===== src/rtl/carwash_pkg.sv =====
// Shared types and default constants for the wash-bay scheduler.
// Latency: n/a (declarations only).
// Backpressure: n/a.
package carwash_pkg;

    typedef enum logic [2:0] {
        S_IDLE = 3'd0,
        S_ARB  = 3'd1,
        S_TOK1 = 3'd2,
        S_TOK2 = 3'd3,
        S_STRT = 3'd4,
        S_RUN  = 3'd5,
        S_DONE = 3'd6
    } sched_state_t;

    localparam int T1_DEFAULT = 8;   // spray timer expiry count
    localparam int T2_DEFAULT = 4;   // rinse timer expiry count
    localparam int WD_DEFAULT = 64;  // RUN-state watchdog limit

endpackage


===== src/rtl/carwash_timer.sv =====
// Saturating up-counter with synchronous clear and a registered expiry flag.
// Latency: clear in cycle c -> done rises in cycle c+LIMIT+1, holds until the next clear.
// Backpressure: none; counts every cycle, clear wins over increment.
// Ports: clk, CLR (async active-low reset), clr_t (load 0), done (count reached LIMIT).
module carwash_timer #(
    parameter int LIMIT = 8
) (
    input  logic clk,
    input  logic CLR,
    input  logic clr_t,
    output logic done
);

    localparam int CW = $clog2(LIMIT + 1);
    localparam logic [CW-1:0] LIM = CW'(LIMIT);

    logic [CW-1:0] count;
    logic [CW-1:0] count_nxt;

    always_comb begin
        count_nxt = count;
        if (clr_t) begin
            count_nxt = '0;
        end else if (count != LIM) begin
            count_nxt = count + CW'(1);
        end
    end

    // done is registered from the next count so it lines up with the count itself.
    always_ff @(posedge clk or negedge CLR) begin
        if (!CLR) begin
            count <= '0;
            done  <= 1'b0;
        end else begin
            count <= count_nxt;
            done  <= (count_nxt == LIM);
        end
    end

endmodule


===== src/rtl/carwash_bay_scheduler.sv =====
// Round-robin sharing of one wash bay among pay kiosks; replays the purchase as TOKEN/START pulses.
// Latency: request -> first TOKEN 2 cycles; done one cycle after the final SPRAY fall is seen.
// Backpressure: requests are ignored from grant until back in IDLE; losers keep requesting.
// Ports: kiosk_req/kiosk_deluxe in, grant out; TOKEN/START to the controller; CLRT1/CLRT2 in,
//        T1DONE/T2DONE out; SPRAY/SOAP monitored; busy/done/active_id/fault/wash_abort status.
module carwash_bay_scheduler
    import carwash_pkg::*;
#(
    parameter int N_KIOSK   = 2,
    parameter int T1_CYCLES = T1_DEFAULT,
    parameter int T2_CYCLES = T2_DEFAULT,
    parameter int WD_CYCLES = WD_DEFAULT
) (
    input  logic                       clk,
    input  logic                       CLR,
    input  logic [N_KIOSK-1:0]         kiosk_req,
    input  logic [N_KIOSK-1:0]         kiosk_deluxe,
    output logic [N_KIOSK-1:0]         grant,
    output logic                       TOKEN,
    output logic                       START,
    input  logic                       CLRT1,
    input  logic                       CLRT2,
    input  logic                       SPRAY,
    input  logic                       SOAP,
    output logic                       T1DONE,
    output logic                       T2DONE,
    output logic                       busy,
    output logic                       done,
    output logic [$clog2(N_KIOSK)-1:0] active_id,
    output logic                       fault,
    output logic                       wash_abort
);

    localparam int ID_W = $clog2(N_KIOSK);
    localparam int WD_W = $clog2(WD_CYCLES + 1);

    sched_state_t    state;
    sched_state_t    state_nxt;

    logic [ID_W-1:0] rr_ptr;
    logic [ID_W-1:0] win_id;
    logic [ID_W-1:0] cand;
    logic [ID_W-1:0] id_inc;
    logic            win_vld;
    logic            deluxe_q;
    logic            spray_q;
    logic [1:0]      fall_cnt;
    logic [WD_W-1:0] wd_cnt;
    logic            spray_fall;
    logic            wash_complete;
    logic            wd_expire;

    // SOAP is observed by the controller only; kept visible here for probing.
    logic            unused_soap;
    assign unused_soap = SOAP;

    function automatic logic [ID_W-1:0] wrap_idx(input int base, input int off);
        int s;
        s = base + off;
        if (s >= N_KIOSK) begin
            s = s - N_KIOSK;
        end
        return ID_W'(s);
    endfunction

    // Scan from rr_ptr upward with wrap; the first requesting kiosk wins.
    always_comb begin
        win_vld = 1'b0;
        win_id  = '0;
        cand    = '0;
        for (int i = 0; i < N_KIOSK; i++) begin
            cand = wrap_idx(int'(rr_ptr), i);
            if (!win_vld && kiosk_req[cand]) begin
                win_vld = 1'b1;
                win_id  = cand;
            end
        end
    end

    assign id_inc        = (active_id == ID_W'(N_KIOSK - 1)) ? '0 : active_id + ID_W'(1);
    assign spray_fall    = spray_q & ~SPRAY;
    // Basic washes need one spray burst, deluxe washes two.
    assign wash_complete = spray_fall && ((fall_cnt + 2'd1) == (deluxe_q ? 2'd2 : 2'd1));
    // wd_cnt holds the number of RUN cycles already spent, so this is the last allowed one.
    assign wd_expire     = (wd_cnt == WD_W'(WD_CYCLES - 1));

    // ---- FSM: state register ----
    always_ff @(posedge clk or negedge CLR) begin
        if (!CLR) begin
            state <= S_IDLE;
        end else begin
            state <= state_nxt;
        end
    end

    // ---- FSM: next state ----
    always_comb begin
        state_nxt = state;
        case (state)
            S_IDLE: if (|kiosk_req) state_nxt = S_ARB;
            S_ARB:  state_nxt = win_vld ? S_TOK1 : S_IDLE;
            S_TOK1: state_nxt = deluxe_q ? S_TOK2 : S_STRT;
            S_TOK2: state_nxt = S_RUN;
            S_STRT: state_nxt = S_RUN;
            S_RUN: begin
                if (wash_complete) begin
                    state_nxt = S_DONE;
                end else if (wd_expire) begin
                    state_nxt = S_IDLE;
                end
            end
            S_DONE: state_nxt = S_IDLE;
            default: state_nxt = S_IDLE;
        endcase
    end

    // ---- FSM: outputs ----
    always_comb begin
        grant      = '0;
        TOKEN      = 1'b0;
        START      = 1'b0;
        busy       = (state != S_IDLE);
        done       = 1'b0;
        fault      = 1'b0;
        wash_abort = 1'b0;
        case (state)
            S_ARB:  if (win_vld) grant[win_id] = 1'b1;
            S_TOK1: TOKEN = 1'b1;
            S_TOK2: TOKEN = 1'b1;
            S_STRT: START = 1'b1;
            S_RUN: begin
                // A completing burst on the last watchdog cycle still counts as a wash.
                fault      = wd_expire && !wash_complete;
                wash_abort = wd_expire && !wash_complete;
            end
            S_DONE: done = 1'b1;
            default: ;
        endcase
    end

    // ---- datapath registers ----
    always_ff @(posedge clk or negedge CLR) begin
        if (!CLR) begin
            rr_ptr    <= '0;
            active_id <= '0;
            deluxe_q  <= 1'b0;
            spray_q   <= 1'b0;
            fall_cnt  <= '0;
            wd_cnt    <= '0;
        end else begin
            spray_q <= SPRAY;
            if (state == S_ARB && win_vld) begin
                active_id <= win_id;
                deluxe_q  <= kiosk_deluxe[win_id];
            end
            if (state == S_RUN) begin
                if (!wd_expire) begin
                    wd_cnt <= wd_cnt + WD_W'(1);
                end
                if (spray_fall) begin
                    fall_cnt <= fall_cnt + 2'd1;
                end
            end else begin
                wd_cnt   <= '0;
                fall_cnt <= '0;
            end
            // Aborted washes advance the pointer too, so a stuck kiosk cannot hog the bay.
            if (state == S_DONE || fault) begin
                rr_ptr <= id_inc;
            end
        end
    end

    carwash_timer #(.LIMIT(T1_CYCLES)) u_t1 (
        .clk   (clk),
        .CLR   (CLR),
        .clr_t (CLRT1),
        .done  (T1DONE)
    );

    carwash_timer #(.LIMIT(T2_CYCLES)) u_t2 (
        .clk   (clk),
        .CLR   (CLR),
        .clr_t (CLRT2),
        .done  (T2DONE)
    );

endmodule


===== config.mk =====
export PLATFORM = ihp-sg13g2
export DESIGN_NAME = carwash_bay_scheduler
export DESIGN_NICKNAME = d
export VERILOG_FILES = /design/src/rtl/carwash_pkg.sv /design/src/rtl/carwash_timer.sv /design/src/rtl/carwash_bay_scheduler.sv
export SDC_FILE = /design/constraint.sdc
export NUM_CORES = 1
export LEC_CHECK = 0
export BUFFER_PORTS_ARGS = -buffer_cell sg13g2_buf_4
export CAP_MARGIN = 10
export CORE_AREA = 20 20 83 86
export CTS_CLUSTER_SIZE = 5
export DETAILED_ROUTE_END_ITERATION = 10
export DIE_AREA = 0 0 103 106
export HOLD_SLACK_MARGIN = 0.03
export PLACE_DENSITY = 0.81
export SLEW_MARGIN = 30
export SYNTH_ARGS = -nofsm -noshare
export SYNTH_HDL_FRONTEND = slang
export SYNTH_SLANG_ARGS = --single-unit

===== constraint.sdc =====
create_clock -name clk -period 1.6 [get_ports clk]
set_input_delay 0.32 -clock clk [delete_from_list [all_inputs] [get_ports clk]]
set_output_delay 0.32 -clock clk [all_outputs]
set_load 0.02 [all_outputs]

* After elaboration in Yosys (flattened, before gate mapping) *
Cells that the tools add are included.

storage, ports and cells
  flip-flop bits (word level) = 25
  output and inout port bits = 11

operators by class
  add/subtract/negate cells = 8
  magnitude comparators = 6
  bitwise operators = 2
  equality and inequality tests = 16
  reductions and logical operators = 14
  muxes and demuxes = 36

operator list
  kind                                                         count
  two-way mux 1 bit                                            18
  two-way mux 3 bit                                            6
  case mux 3 bit (5 select lines)                              1
  two-way mux 7 bit                                            2
  == test 3 bit (second input constant)                        4
  two-way mux 2 bit                                            6
  two-way mux 4 bit                                            2
  adder 7 x 1 -> 7 bit (second input constant)                 1
  == test 7 x 6 -> 1 bit (second input constant)               1
  == test 3 x 2 -> 1 bit (second input constant)               2
  less-than comparator 1 x 2 -> 1 bit (second input constant)  3
  != test 2 bit (second input constant)                        3
  != test 3 bit (second input constant)                        2
  OR reduction 2 bit                                           3
  logical AND 1 bit                                            5
  adder 4 x 1 -> 4 bit (second input constant)                 1
  == test 4 bit (second input constant)                        1
  != test 4 bit (second input constant)                        1
  adder 3 x 1 -> 3 bit (second input constant)                 1
  == test 3 x 1 -> 1 bit (second input constant)               1
  logical NOT 3 bit                                            1
  nonzero test 3 bit                                           1
  adder 1 x 1 -> 2 bit (second input constant)                 1
  adder 2 x 1 -> 2 bit (second input constant)                 1
  12 further kinds                                             14

* Logic depth before layout (Yosys ltp) *
Gate-level depths: netlist of run 1.

  depth after elaboration = 14
  gate-level depth with buffers = 6
  gate-level depth less buffers = 4

* Hierarchy *
A second synthesis of run 1 with hierarchy kept.

second synthesis, totals
  cell total of the unflattened synthesis = 126
  area, all modules = 2204.5 um^2

by module, submodules not included
  module                 instances  cells an instance  area an instance (um^2)
  carwash_bay_scheduler  1          93                 1507.7
  carwash_timer (u_t1)   1          19                 391.9
  carwash_timer (u_t2)   1          14                 304.8

* Least setup slack after synthesis of run 1 *
Ideal clock, no wire load.

  kind = register to output
  start = register wd_cnt[0]
  end = output port wash_abort
  stages on the path, launching flop included = 7
  path buffers = 2
  data required time = 1.280 ns
  path slack = 0.216 ns
  arrival = 1.064 ns
  path through = dfrbpq_1 -> and4_1 -> buf_8 -> and4_2 -> nand4_1 -> inv_1 -> buf_1

between the ends
  word-level cells in the longest chain between the ends = 3

ends and longest elaborated chain
  what                    line                          source
  from (decl)             carwash_bay_scheduler.sv:48   logic [WD_W-1:0] wd_cnt;
  from (signal assigned)  carwash_bay_scheduler.sv:158  wd_cnt <= wd_cnt + WD_W'(1);
  == test 7 x 6 -> 1 bit  carwash_bay_scheduler.sv:85   assign wd_expire = (wd_cnt == WD_W'(WD_CYCLES - 1));
  logical AND 1 bit       n/a
  two-way mux 1 bit       n/a
  to (decl)               carwash_bay_scheduler.sv:31   output logic wash_abort

No other way between the ends.

* Worst setup path in the final report of run 1 *
  start = register wd_cnt[1]
  end = output port fault

between the ends
  word-level cells in the longest chain between the ends = 3

ends and longest elaborated chain
  what                    line                          source
  == test 7 x 6 -> 1 bit  carwash_bay_scheduler.sv:85
  logical AND 1 bit       carwash_bay_scheduler.sv:133  fault = wd_expire && !wash_complete;
  two-way mux 1 bit       carwash_bay_scheduler.sv:126  case (state)
  to (decl)               carwash_bay_scheduler.sv:30   output logic fault,

No other way between the ends.

==> results of run 1 <==
==> sequential cells by signal (all words and copies together) (netlist names) <==
register,cells
rr_ptr,1
u_t2.count,3
wd_cnt,7
u_t1.count,4
active_id,1
deluxe_q,1
state,3
u_t1.done,1
spray_q,1
u_t2.done,1
fall_cnt,2
==> final cells by class <==
type | count | area (um2)
Fill cell | 167 | 1160
Clock inverter | 3 | 16.3
Sequential cell | 25 | 1230
Multi-Input combinational cell | 89 | 889
Inverter | 6 | 32.7
Clock buffer | 5 | 45.4
Timing Repair Buffer | 36 | 399
==> logic make-up (layout without fill, tap and decap cells) <==
logic type,Yosys count,count (layout),synth area share [%]
flops,25,25,55.9
simple gates,62,62,25.7
compound gates,17,17,7.87
xor+xnor,8,8,5.30
mux,2,2,1.66
buf+inv,9,50,3.56
==> final timing paths <==
kind                              to  cells past startpoint  startpoint  slack (ps)
hold reg to reg            wd_cnt[6]                      2   wd_cnt[6]         320
setup reg to reg           wd_cnt[3]                      5   wd_cnt[1]         470
hold / removal               spray_q                      1       SPRAY         210
setup / recovery               fault                      5   wd_cnt[1]          90
max in group asynchronous     rr_ptr                      2         CLR        1000
min in group asynchronous    spray_q                      1         CLR         310
==> power by group through the flow <==
stage | clock network [mW] | logic [mW] | registers [mW]
6_report | 0.203 | 0.437 | 1.06
5_1_grt | 0.231 | 0.488 | 1.07
4_1_cts | 0.204 | 0.422 | 1.07
3_5_place_dp | 0 | 0.420 | 1.08
3_3_place_gp | 0 | 0.408 | 1.07
2_1_floorplan | 0 | 0.262 | 1.07
==> cell usage in the layout (no fill, tap or decap), drive strengths merged, types with 3 or more instances in the layout <==
cell type and instances:
o21ai 6, xor2 3, nor3 7, and2 6, xnor2 5, nand3 5
nand4 3, nand2 5, dfrbpq 25, buf 41, nor2b 7, a21oi 7
nor2 13, nand2b 9, inv 9
==> critical path, stage by stage, from the launching register on <==
cell and delay, ps:
sg13g2_dfrbpq_2 230, sg13g2_and4_2 220, sg13g2_and4_2 210, sg13g2_nand4_1 130
sg13g2_inv_1 80, sg13g2_buf_4 120
==> routing by layer <==
metal | up-vias | part of all wire, %
Metal4 | 0 | 3.5
Metal3 | 33 | 42
Metal2 | 461 | 54
Metal1 | 518 | -
Metal5 | - | 0
==> timing repair <==
action                     in CTS  in global routing
cloned                          0                  0
resized for setup               3                  0
pin swaps                       1                  2
hold buffers                    0                  0
setup buffers                   0                  9
setup endpoints to repair       2                  2
==> impl_metrics.json, run 1 <==
{
  "drt_first_pass_iters": 4,
  "pin_count_of_the_biggest_net_entering_global_routing": 9,
  "gr_util_metal4_pct": 0,
  "finalSetupViolations": 0,
  "number_of_cts_inserted_buffers": 5,
  "worst-setup-path-type": "reg2out",
  "number_of_buffer_cells_added_on_primary_ports": 19,
  "routedLengthmetal2_um": 2050,
  "slew-limit-headroom_pct": 90.9,
  "well_tap_count": 0,
  "report.final.hold_viol_count": 0,
  "drc": 0,
  "slew_violations": 0,
  "switch_pwr_mw": 0.426,
  "yosys_register_bits": 25,
  "design.final.nets": 173,
  "power_switching_share_pct": 25.0,
  "via_per_inst": 6.17,
  "worstSkewPairLatency_ps": 210,
  "synth_seq_area_share_pct": 55.9,
  "synth.top_cells.by_area": "sg13g2_dfrbpq_1, sg13g2_nor2_1, sg13g2_nand2b_1",
  "globalplace.congestion": 0.546,
  "finalHoldWorstSlack_ps": 205,
  "drt-total-wl_um": 3800,
  "design.core.area_um2": 3770,
  "worst_supply_voltage_drop_on_vdd_uv": 3410,
  "antenna_found_initial": 0,
  "final.setup_skew_ps": 10.8,
  "post_route_cells_drive_above_1_share_pct": 17.7,
  "fmax_ghz": 0.662,
  "layout_overhead_on_the_synthesized_area_pct": 19.2,
  "synth_nets": 133,
  "grt_pass1_vias": 1000,
  "max_cap_violations": 0,
  "ys_types": 27,
  "grt_first_pass_wirelength_um": 6090,
  "route.antenna.remaining_nets": 0,
  "starting_density_of_the_core_pct": 58.0,
  "drt-initial-drc-count": 78,
  "detail_route.wl_per_cell_um": 23.2,
  "post_synth_most_frequent_cells": "sg13g2_dfrbpq_1, sg13g2_nor2_1, sg13g2_nand2b_1",
  "placed_cell_areas_um2": 2480,
  "gr-max-usage-layer": "Metal2",
  "outcome": "finished clean",
  "post-synth-top-count-cell": "sg13g2_dfrbpq_1",
  "cellPowerDensity_nw_per_um2": 652,
  "tns_ps": 0,
  "critical_path.max_fanout": 5,
  "hold_path.class": "in2reg",
  "report.power.total_mw": 1.70,
  "rows": 16,
  "grt.metal2_usage_pct": 14.1,
  "placed_cells": 147,
  "number_of_h_tree_branching_levels": 2,
  "register_clock_pin_slew_on_the_reported_worst_setup_and_hold_paths_ps": 80,
  "postSynthCellCount": 123,
  "pwr-share-clk_pct": 11.9,
  "grt_remaining_overflow": 0,
  "cts_tree": "done",
  "antennaDiodeCount": 0,
  "metal3WireLength_um": 1610,
  "floorplan.io_pins": 21,
  "finish.utilization_pct": 69.2,
  "post-synth-top-area-cell": "sg13g2_dfrbpq_1",
  "gr-usage-all-layers_pct": 5.15,
  "synth_flop_cell": "sg13g2_dfrbpq_1",
  "total_leakage_power_nw": 90.5,
  "yosys_synthesis_warning_count": 1,
  "cp.arrival_ps": 1190,
  "fin_ws_ps": 89.3,
  "route.metal4.wl_um": 133,
  "die_y_um": 106,
  "power_frac_seq_pct": 62.5,
  "internal_cell_power_mw": 1.28,
  "vias": 1012,
  "clock-root-buffer": "sg13g2_buf_2",
  "dieWidth_um": 103,
  "start_kind": "flop",
  "worstMarginPinSlew_ps": 229,
  "clock_buffer_depth": 2,
  "place_ws_ps": 202,
  "dp_hpwl_um": 2810,
  "endpoint_kind": "output pin",
  "comb_power_share_pct": 25.6,
  "final_min_period_over_clock_period_pct": 94.4,
  "yosys.area.top_type_share_pct": 55.9,
  "postSynthAreaPerCell_um2": 17.8,
  "finalNonFillerCells": 164,
  "required_ps": 1280,
  "die-area_um2": 10900,
  "mappedNetlistArea_um2": 2190,
  "drv_fanout": 0,
  "postLayoutCellArea_um2": 2610,
  "fin_crit_ps": 1510,
  "sinks_on_the_clock_net": 25,
  "grt_util_metal3_pct": 7.54
}
(Power assumes the default switching activity.)
==> inputs of run 2 (changes only) <==
- CORE_AREA: 20 20 83 86 -> 22 22 85 88
- DIE_AREA: 0 0 103 106 -> 0 0 107 110
==> impl_metrics.json, run 2 (synthesis results as in run 1) <==
{
  "path_cells": "and4_2 > and4_2 > nand4_1 > inv_1 > buf_4",
  "design.final.nets": 169,
  "design.core.area_um2": 4040,
  "switch_pwr_mw": 0.421,
  "well_tap_count": 0,
  "worst_r2r_path_depth": 5,
  "layout_commonest_cell": "sg13g2_dfrbpq_1",
  "rows": 17,
  "antennaDiodeCount": 0,
  "starting_density_of_the_core_pct": 54.2,
  "drc": 0,
  "regToRegSetupSlack_ps": 440,
  "start_kind": "flop",
  "die_y_um": 110,
  "floorplan.io_pins": 21,
  "drt_first_pass_iters": 4,
  "internal_cell_power_mw": 1.27,
  "dieWidth_um": 107,
  "crit_path_top_delay_cell": "sg13g2_dfrbpq_2",
  "comb_power_share_pct": 24.2,
  "globalplace.congestion": 0.488,
  "max_cap_violations": 0,
  "power_frac_seq_pct": 63.7,
  "cp.arrival_ps": 1190,
  "layout_overhead_on_the_synthesized_area_pct": 18.0,
  "worst_supply_voltage_drop_on_vdd_uv": 8930,
  "power_switching_share_pct": 25.0,
  "biggestRegsByFlops": "wd_cnt: 7 flops, u_t1.count: 4 flops",
  "max_flop_register": "wd_cnt",
  "dp_hpwl_um": 2760,
  "pin_count_of_the_biggest_net_entering_global_routing": 9,
  "worst_hold_path.num_cells": 1,
  "tns_ps": 0,
  "register_clock_pin_slew_on_the_reported_worst_setup_and_hold_paths_ps": 80,
  "critical_path.max_fanout": 6,
  "slew_violations": 0,
  "most-common-layout-cells": "sg13g2_dfrbpq_1, sg13g2_buf_4, sg13g2_nor2_1",
  "antenna_found_initial": 0,
  "grt_pass1_vias": 942,
  "fmax_ghz": 0.660,
  "number_of_hold_buffers_added_after_cts": 0,
  "vias": 962,
  "cellPowerDensity_nw_per_um2": 653,
  "post_route_cells_drive_above_1_share_pct": 18.8,
  "n_fill_cell": 211,
  "number_of_buffer_cells_added_on_primary_ports": 19,
  "crit_cells": 5,
  "report.final.hold_viol_count": 0,
  "endpoint_kind": "output pin",
  "cpMostUsedCell": "sg13g2_and4_2",
  "clock-root-buffer": "sg13g2_buf_2",
  "hold_path.class": "in2reg",
  "finalSetupViolations": 0,
  "via_per_inst": 6.01,
  "setup_repair_after_global_routing_missed_its_margin": "false",
  "number_of_cts_inserted_buffers": 5,
  "grt_remaining_overflow": 0,
  "gr-usage-all-layers_pct": 4.58,
  "crit_family": "simple AND/OR/NAND/NOR gates",
  "final_min_period_over_clock_period_pct": 94.7,
  "cts_tree": "done",
  "outcome": "finished clean",
  "required_ps": 1280,
  "worstSkewPairLatency_ps": 210,
  "drt-total-wl_um": 3620,
  "sinks_on_the_clock_net": 25,
  "worst-setup-path-type": "reg2out",
  "pwr-share-clk_pct": 12.1,
  "drt-initial-drc-count": 63,
  "fin_crit_ps": 1510,
  "total_leakage_power_nw": 104,
  "crit_path_max_incr_delay_ps": 230,
  "detail_route.wl_per_cell_um": 22.6,
  "crit_buf_inv": 2,
  "finish.utilization_pct": 63.9,
  "drv_fanout": 0,
  "number_of_h_tree_branching_levels": 2,
  "largest_register_ff_count": 7,
  "grt_first_pass_wirelength_um": 5760,
  "final.setup_skew_ps": 10.8,
  "clock_buffer_depth": 2,
  "worstMarginPinSlew_ps": 205,
  "slew-limit-headroom_pct": 91.8,
  "die-area_um2": 11800,
  "route.antenna.remaining_nets": 0
}
==> run 2: timing repair <==
item / in CTS / in global routing
setup buffers: 0 / 6
gates resized for setup: 2 / 1
pin swaps: 1 / 1
endpoints found under the setup margin: 2 / 2
==> run 2: final timing paths <==
| kind | startpoint | to |
|---|---|---|
| setup / recovery | wd_cnt[0] | fault |
| hold / removal | SPRAY | spray_q |
| setup reg to reg | wd_cnt[0] | rr_ptr |
| hold reg to reg | wd_cnt[2] | wd_cnt[2] |
| max in group asynchronous | CLR | fall_cnt[0] |
| min in group asynchronous | CLR | u_t1.count[3] |
==> run 2: stage by stage <==
| stage | worst slack [ps] | instances | total power, mW | area, um2 | hold WS (ps) |
|---|---|---|---|---|---|
| 2_1_floorplan | 216 | 123 | 1.33 | 2190 | 269 |
| 3_3_place_gp | 244 | 146 | 1.48 | 2470 | 283 |
| 3_5_place_dp | 191 | 146 | 1.50 | 2470 | 291 |
| 4_1_cts | 14.5 | 154 | 1.69 | 2540 | 199 |
| 5_1_grt | 12.1 | 160 | 1.77 | 2580 | 177 |
| 6_report | 85.0 | 160 | 1.69 | 2580 | 198 |
==> run 2: layout make-up <==
class                           count  area (um2)  area share [%]
Clock buffer                        5        45.4            1.76
Clock inverter                      3        16.3           0.632
Inverter                            6        32.7            1.26
Multi-Input combinational cell     89         889            34.4
Sequential cell                    25        1230            47.5
Timing Repair Buffer               32         372            14.4
==> run 2: routing by layer <==
metal	track usage (%)	routed length, um	up-vias
Metal5	0	0	-
Metal4	0	63	0
Metal3	6.43	1410	16
Metal2	12.6	2150	434
Metal1	-	-	512
==> run 2: power by group through the flow <==
stage          Clock (mW)  Sequential [mW]  Combinational, mW
2_1_floorplan           0             1.07              0.262
3_3_place_gp            0             1.08              0.396
3_5_place_dp            0             1.09              0.409
4_1_cts             0.206             1.07              0.411
5_1_grt             0.228             1.09              0.455
6_report            0.204             1.07              0.409
==> inputs of run 3 (changes only) <==
- PLACE_DENSITY: 0.81 -> 0.9
==> impl_metrics.json, run 3 (synthesis results as in run 1) <==
{
  "outcome": "finished clean",
  "worst_hold_path.num_cells": 1,
  "n_fill_cell": 205,
  "drv_fanout": 0,
  "number_of_hold_buffers_added_after_cts": 0,
  "tns_ps": 0,
  "final_min_period_over_clock_period_pct": 94.0,
  "final.setup_skew_ps": 11.2,
  "worstSkewPairLatency_ps": 200,
  "cellPowerDensity_nw_per_um2": 654,
  "finalSetupViolations": 0,
  "starting_density_of_the_core_pct": 54.2,
  "drc": 0,
  "grt_first_pass_wirelength_um": 5720,
  "cts_tree": "done",
  "max_cap_violations": 0,
  "floorplan.io_pins": 21,
  "drt-initial-drc-count": 63,
  "antennaDiodeCount": 0,
  "fmax_ghz": 0.665,
  "regToRegSetupSlack_ps": 510,
  "clock_buffer_depth": 2,
  "start_kind": "flop",
  "design.final.nets": 165,
  "report.final.hold_viol_count": 0,
  "dp_hpwl_um": 2790,
  "required_ps": 1280,
  "worst_supply_voltage_drop_on_vdd_uv": 3390,
  "detail_route.wl_per_cell_um": 22.5,
  "endpoint_kind": "output pin",
  "report.power.total_mw": 1.67,
  "hold_path.class": "in2reg",
  "cp.arrival_ps": 1180,
  "register_clock_pin_slew_on_the_reported_worst_setup_and_hold_paths_ps": 70,
  "fin_crit_ps": 1500,
  "max_flop_register": "wd_cnt",
  "die_y_um": 110,
  "finish.utilization_pct": 63.2,
  "globalplace.congestion": 0.453,
  "number_of_h_tree_branching_levels": 2,
  "number_of_cts_inserted_buffers": 5,
  "well_tap_count": 0,
  "layout_overhead_on_the_synthesized_area_pct": 16.7,
  "route.antenna.remaining_nets": 0,
  "grt_pass1_vias": 921,
  "design.core.area_um2": 4040,
  "worstMarginPinSlew_ps": 209,
  "pin_count_of_the_biggest_net_entering_global_routing": 9,
  "worst_r2r_path_depth": 4,
  "grt_remaining_overflow": 0,
  "biggestRegsByFlops": "wd_cnt: 7 flops, u_t1.count: 4 flops",
  "dieWidth_um": 107,
  "total_leakage_power_nw": 108,
  "via_per_inst": 5.94,
  "antenna_found_initial": 0,
  "sinks_on_the_clock_net": 25,
  "number_of_buffer_cells_added_on_primary_ports": 19,
  "gr-usage-all-layers_pct": 4.53,
  "post_route_cells_drive_above_1_share_pct": 19.2,
  "rows": 17,
  "layout_commonest_cell": "sg13g2_dfrbpq_1",
  "drt_first_pass_iters": 4,
  "setup_repair_after_global_routing_missed_its_margin": "false",
  "largest_register_ff_count": 7,
  "slew_violations": 0,
  "die-area_um2": 11800,
  "worst-setup-path-type": "reg2out",
  "vias": 927,
  "critical_path.max_fanout": 5,
  "clock-root-buffer": "sg13g2_buf_2",
  "most-common-layout-cells": "sg13g2_dfrbpq_1, sg13g2_buf_4, sg13g2_nor2_1",
  "drt-total-wl_um": 3520,
  "slew-limit-headroom_pct": 91.7
}
[run 3: changes by cell type in the layout (fill, tap and decap cells not counted), sizes merged]
| cell | before | now |
|---|---|---|
| buf | 37 | 33 |
[run 3: stage by stage]
step	cell area (um2)	std cells	setup WS [ps]	hold slack (ps)
after floorplan	2190	123	216	269
after global placement	2470	145	244	281
after detailed placement	2470	145	214	299
after CTS	2530	153	20.7	201
after global routing	2550	156	27.3	180
final	2550	156	95.6	210
[run 3: final timing paths]
| check | start | endpoint |
|---|---|---|
| worst max-delay path | wd_cnt[2] | wash_abort |
| worst min-delay path | SPRAY | spray_q |
| worst max register to register | wd_cnt[2] | rr_ptr |
| worst min register to register | wd_cnt[3] | wd_cnt[3] |
| max in group asynchronous | CLR | wd_cnt[3] |
| min in group asynchronous | CLR | u_t2.count[2] |
[run 3: worst max-delay path, stage by stage, from the launching register on]
cell	delay, ps
sg13g2_dfrbpq_1	220
sg13g2_and4_2	220
sg13g2_and4_2	230
sg13g2_nand4_1	130
sg13g2_inv_1	80
sg13g2_buf_4	110
[run 3: final cells by class]
class                      count  area, um2  share of cell area (%)
sequential                    25       1230                    48.1
clock buffer                   5       45.4                    1.78
clock inverter                 3       16.3                   0.639
multi-input combinational     89        889                    34.8
timing repair buffer          28        343                    13.4
inverter                       6       32.7                    1.28
[run 3: timing repair]
item	CTS	global route
setup buffers	0	3
pin swaps	0	2
endpoints found under the setup margin	2	2
gates resized for setup	2	1
[run 3: report_power, final]
group	internal [mW]	switching [mW]
Combinational	0.208	0.199
Clock	0.0685	0.125
Sequential	0.990	0.0793
Total	1.27	0.403
[run 3: routing by layer]
metal / up-vias / wire length (um) / track usage, %
Metal5: - / 0 / 0
Metal1: 506 / - / -
Metal3: 34 / 1220 / 5.45
Metal2: 387 / 2180 / 13.4
Metal4: 0 / 126 / 0.163
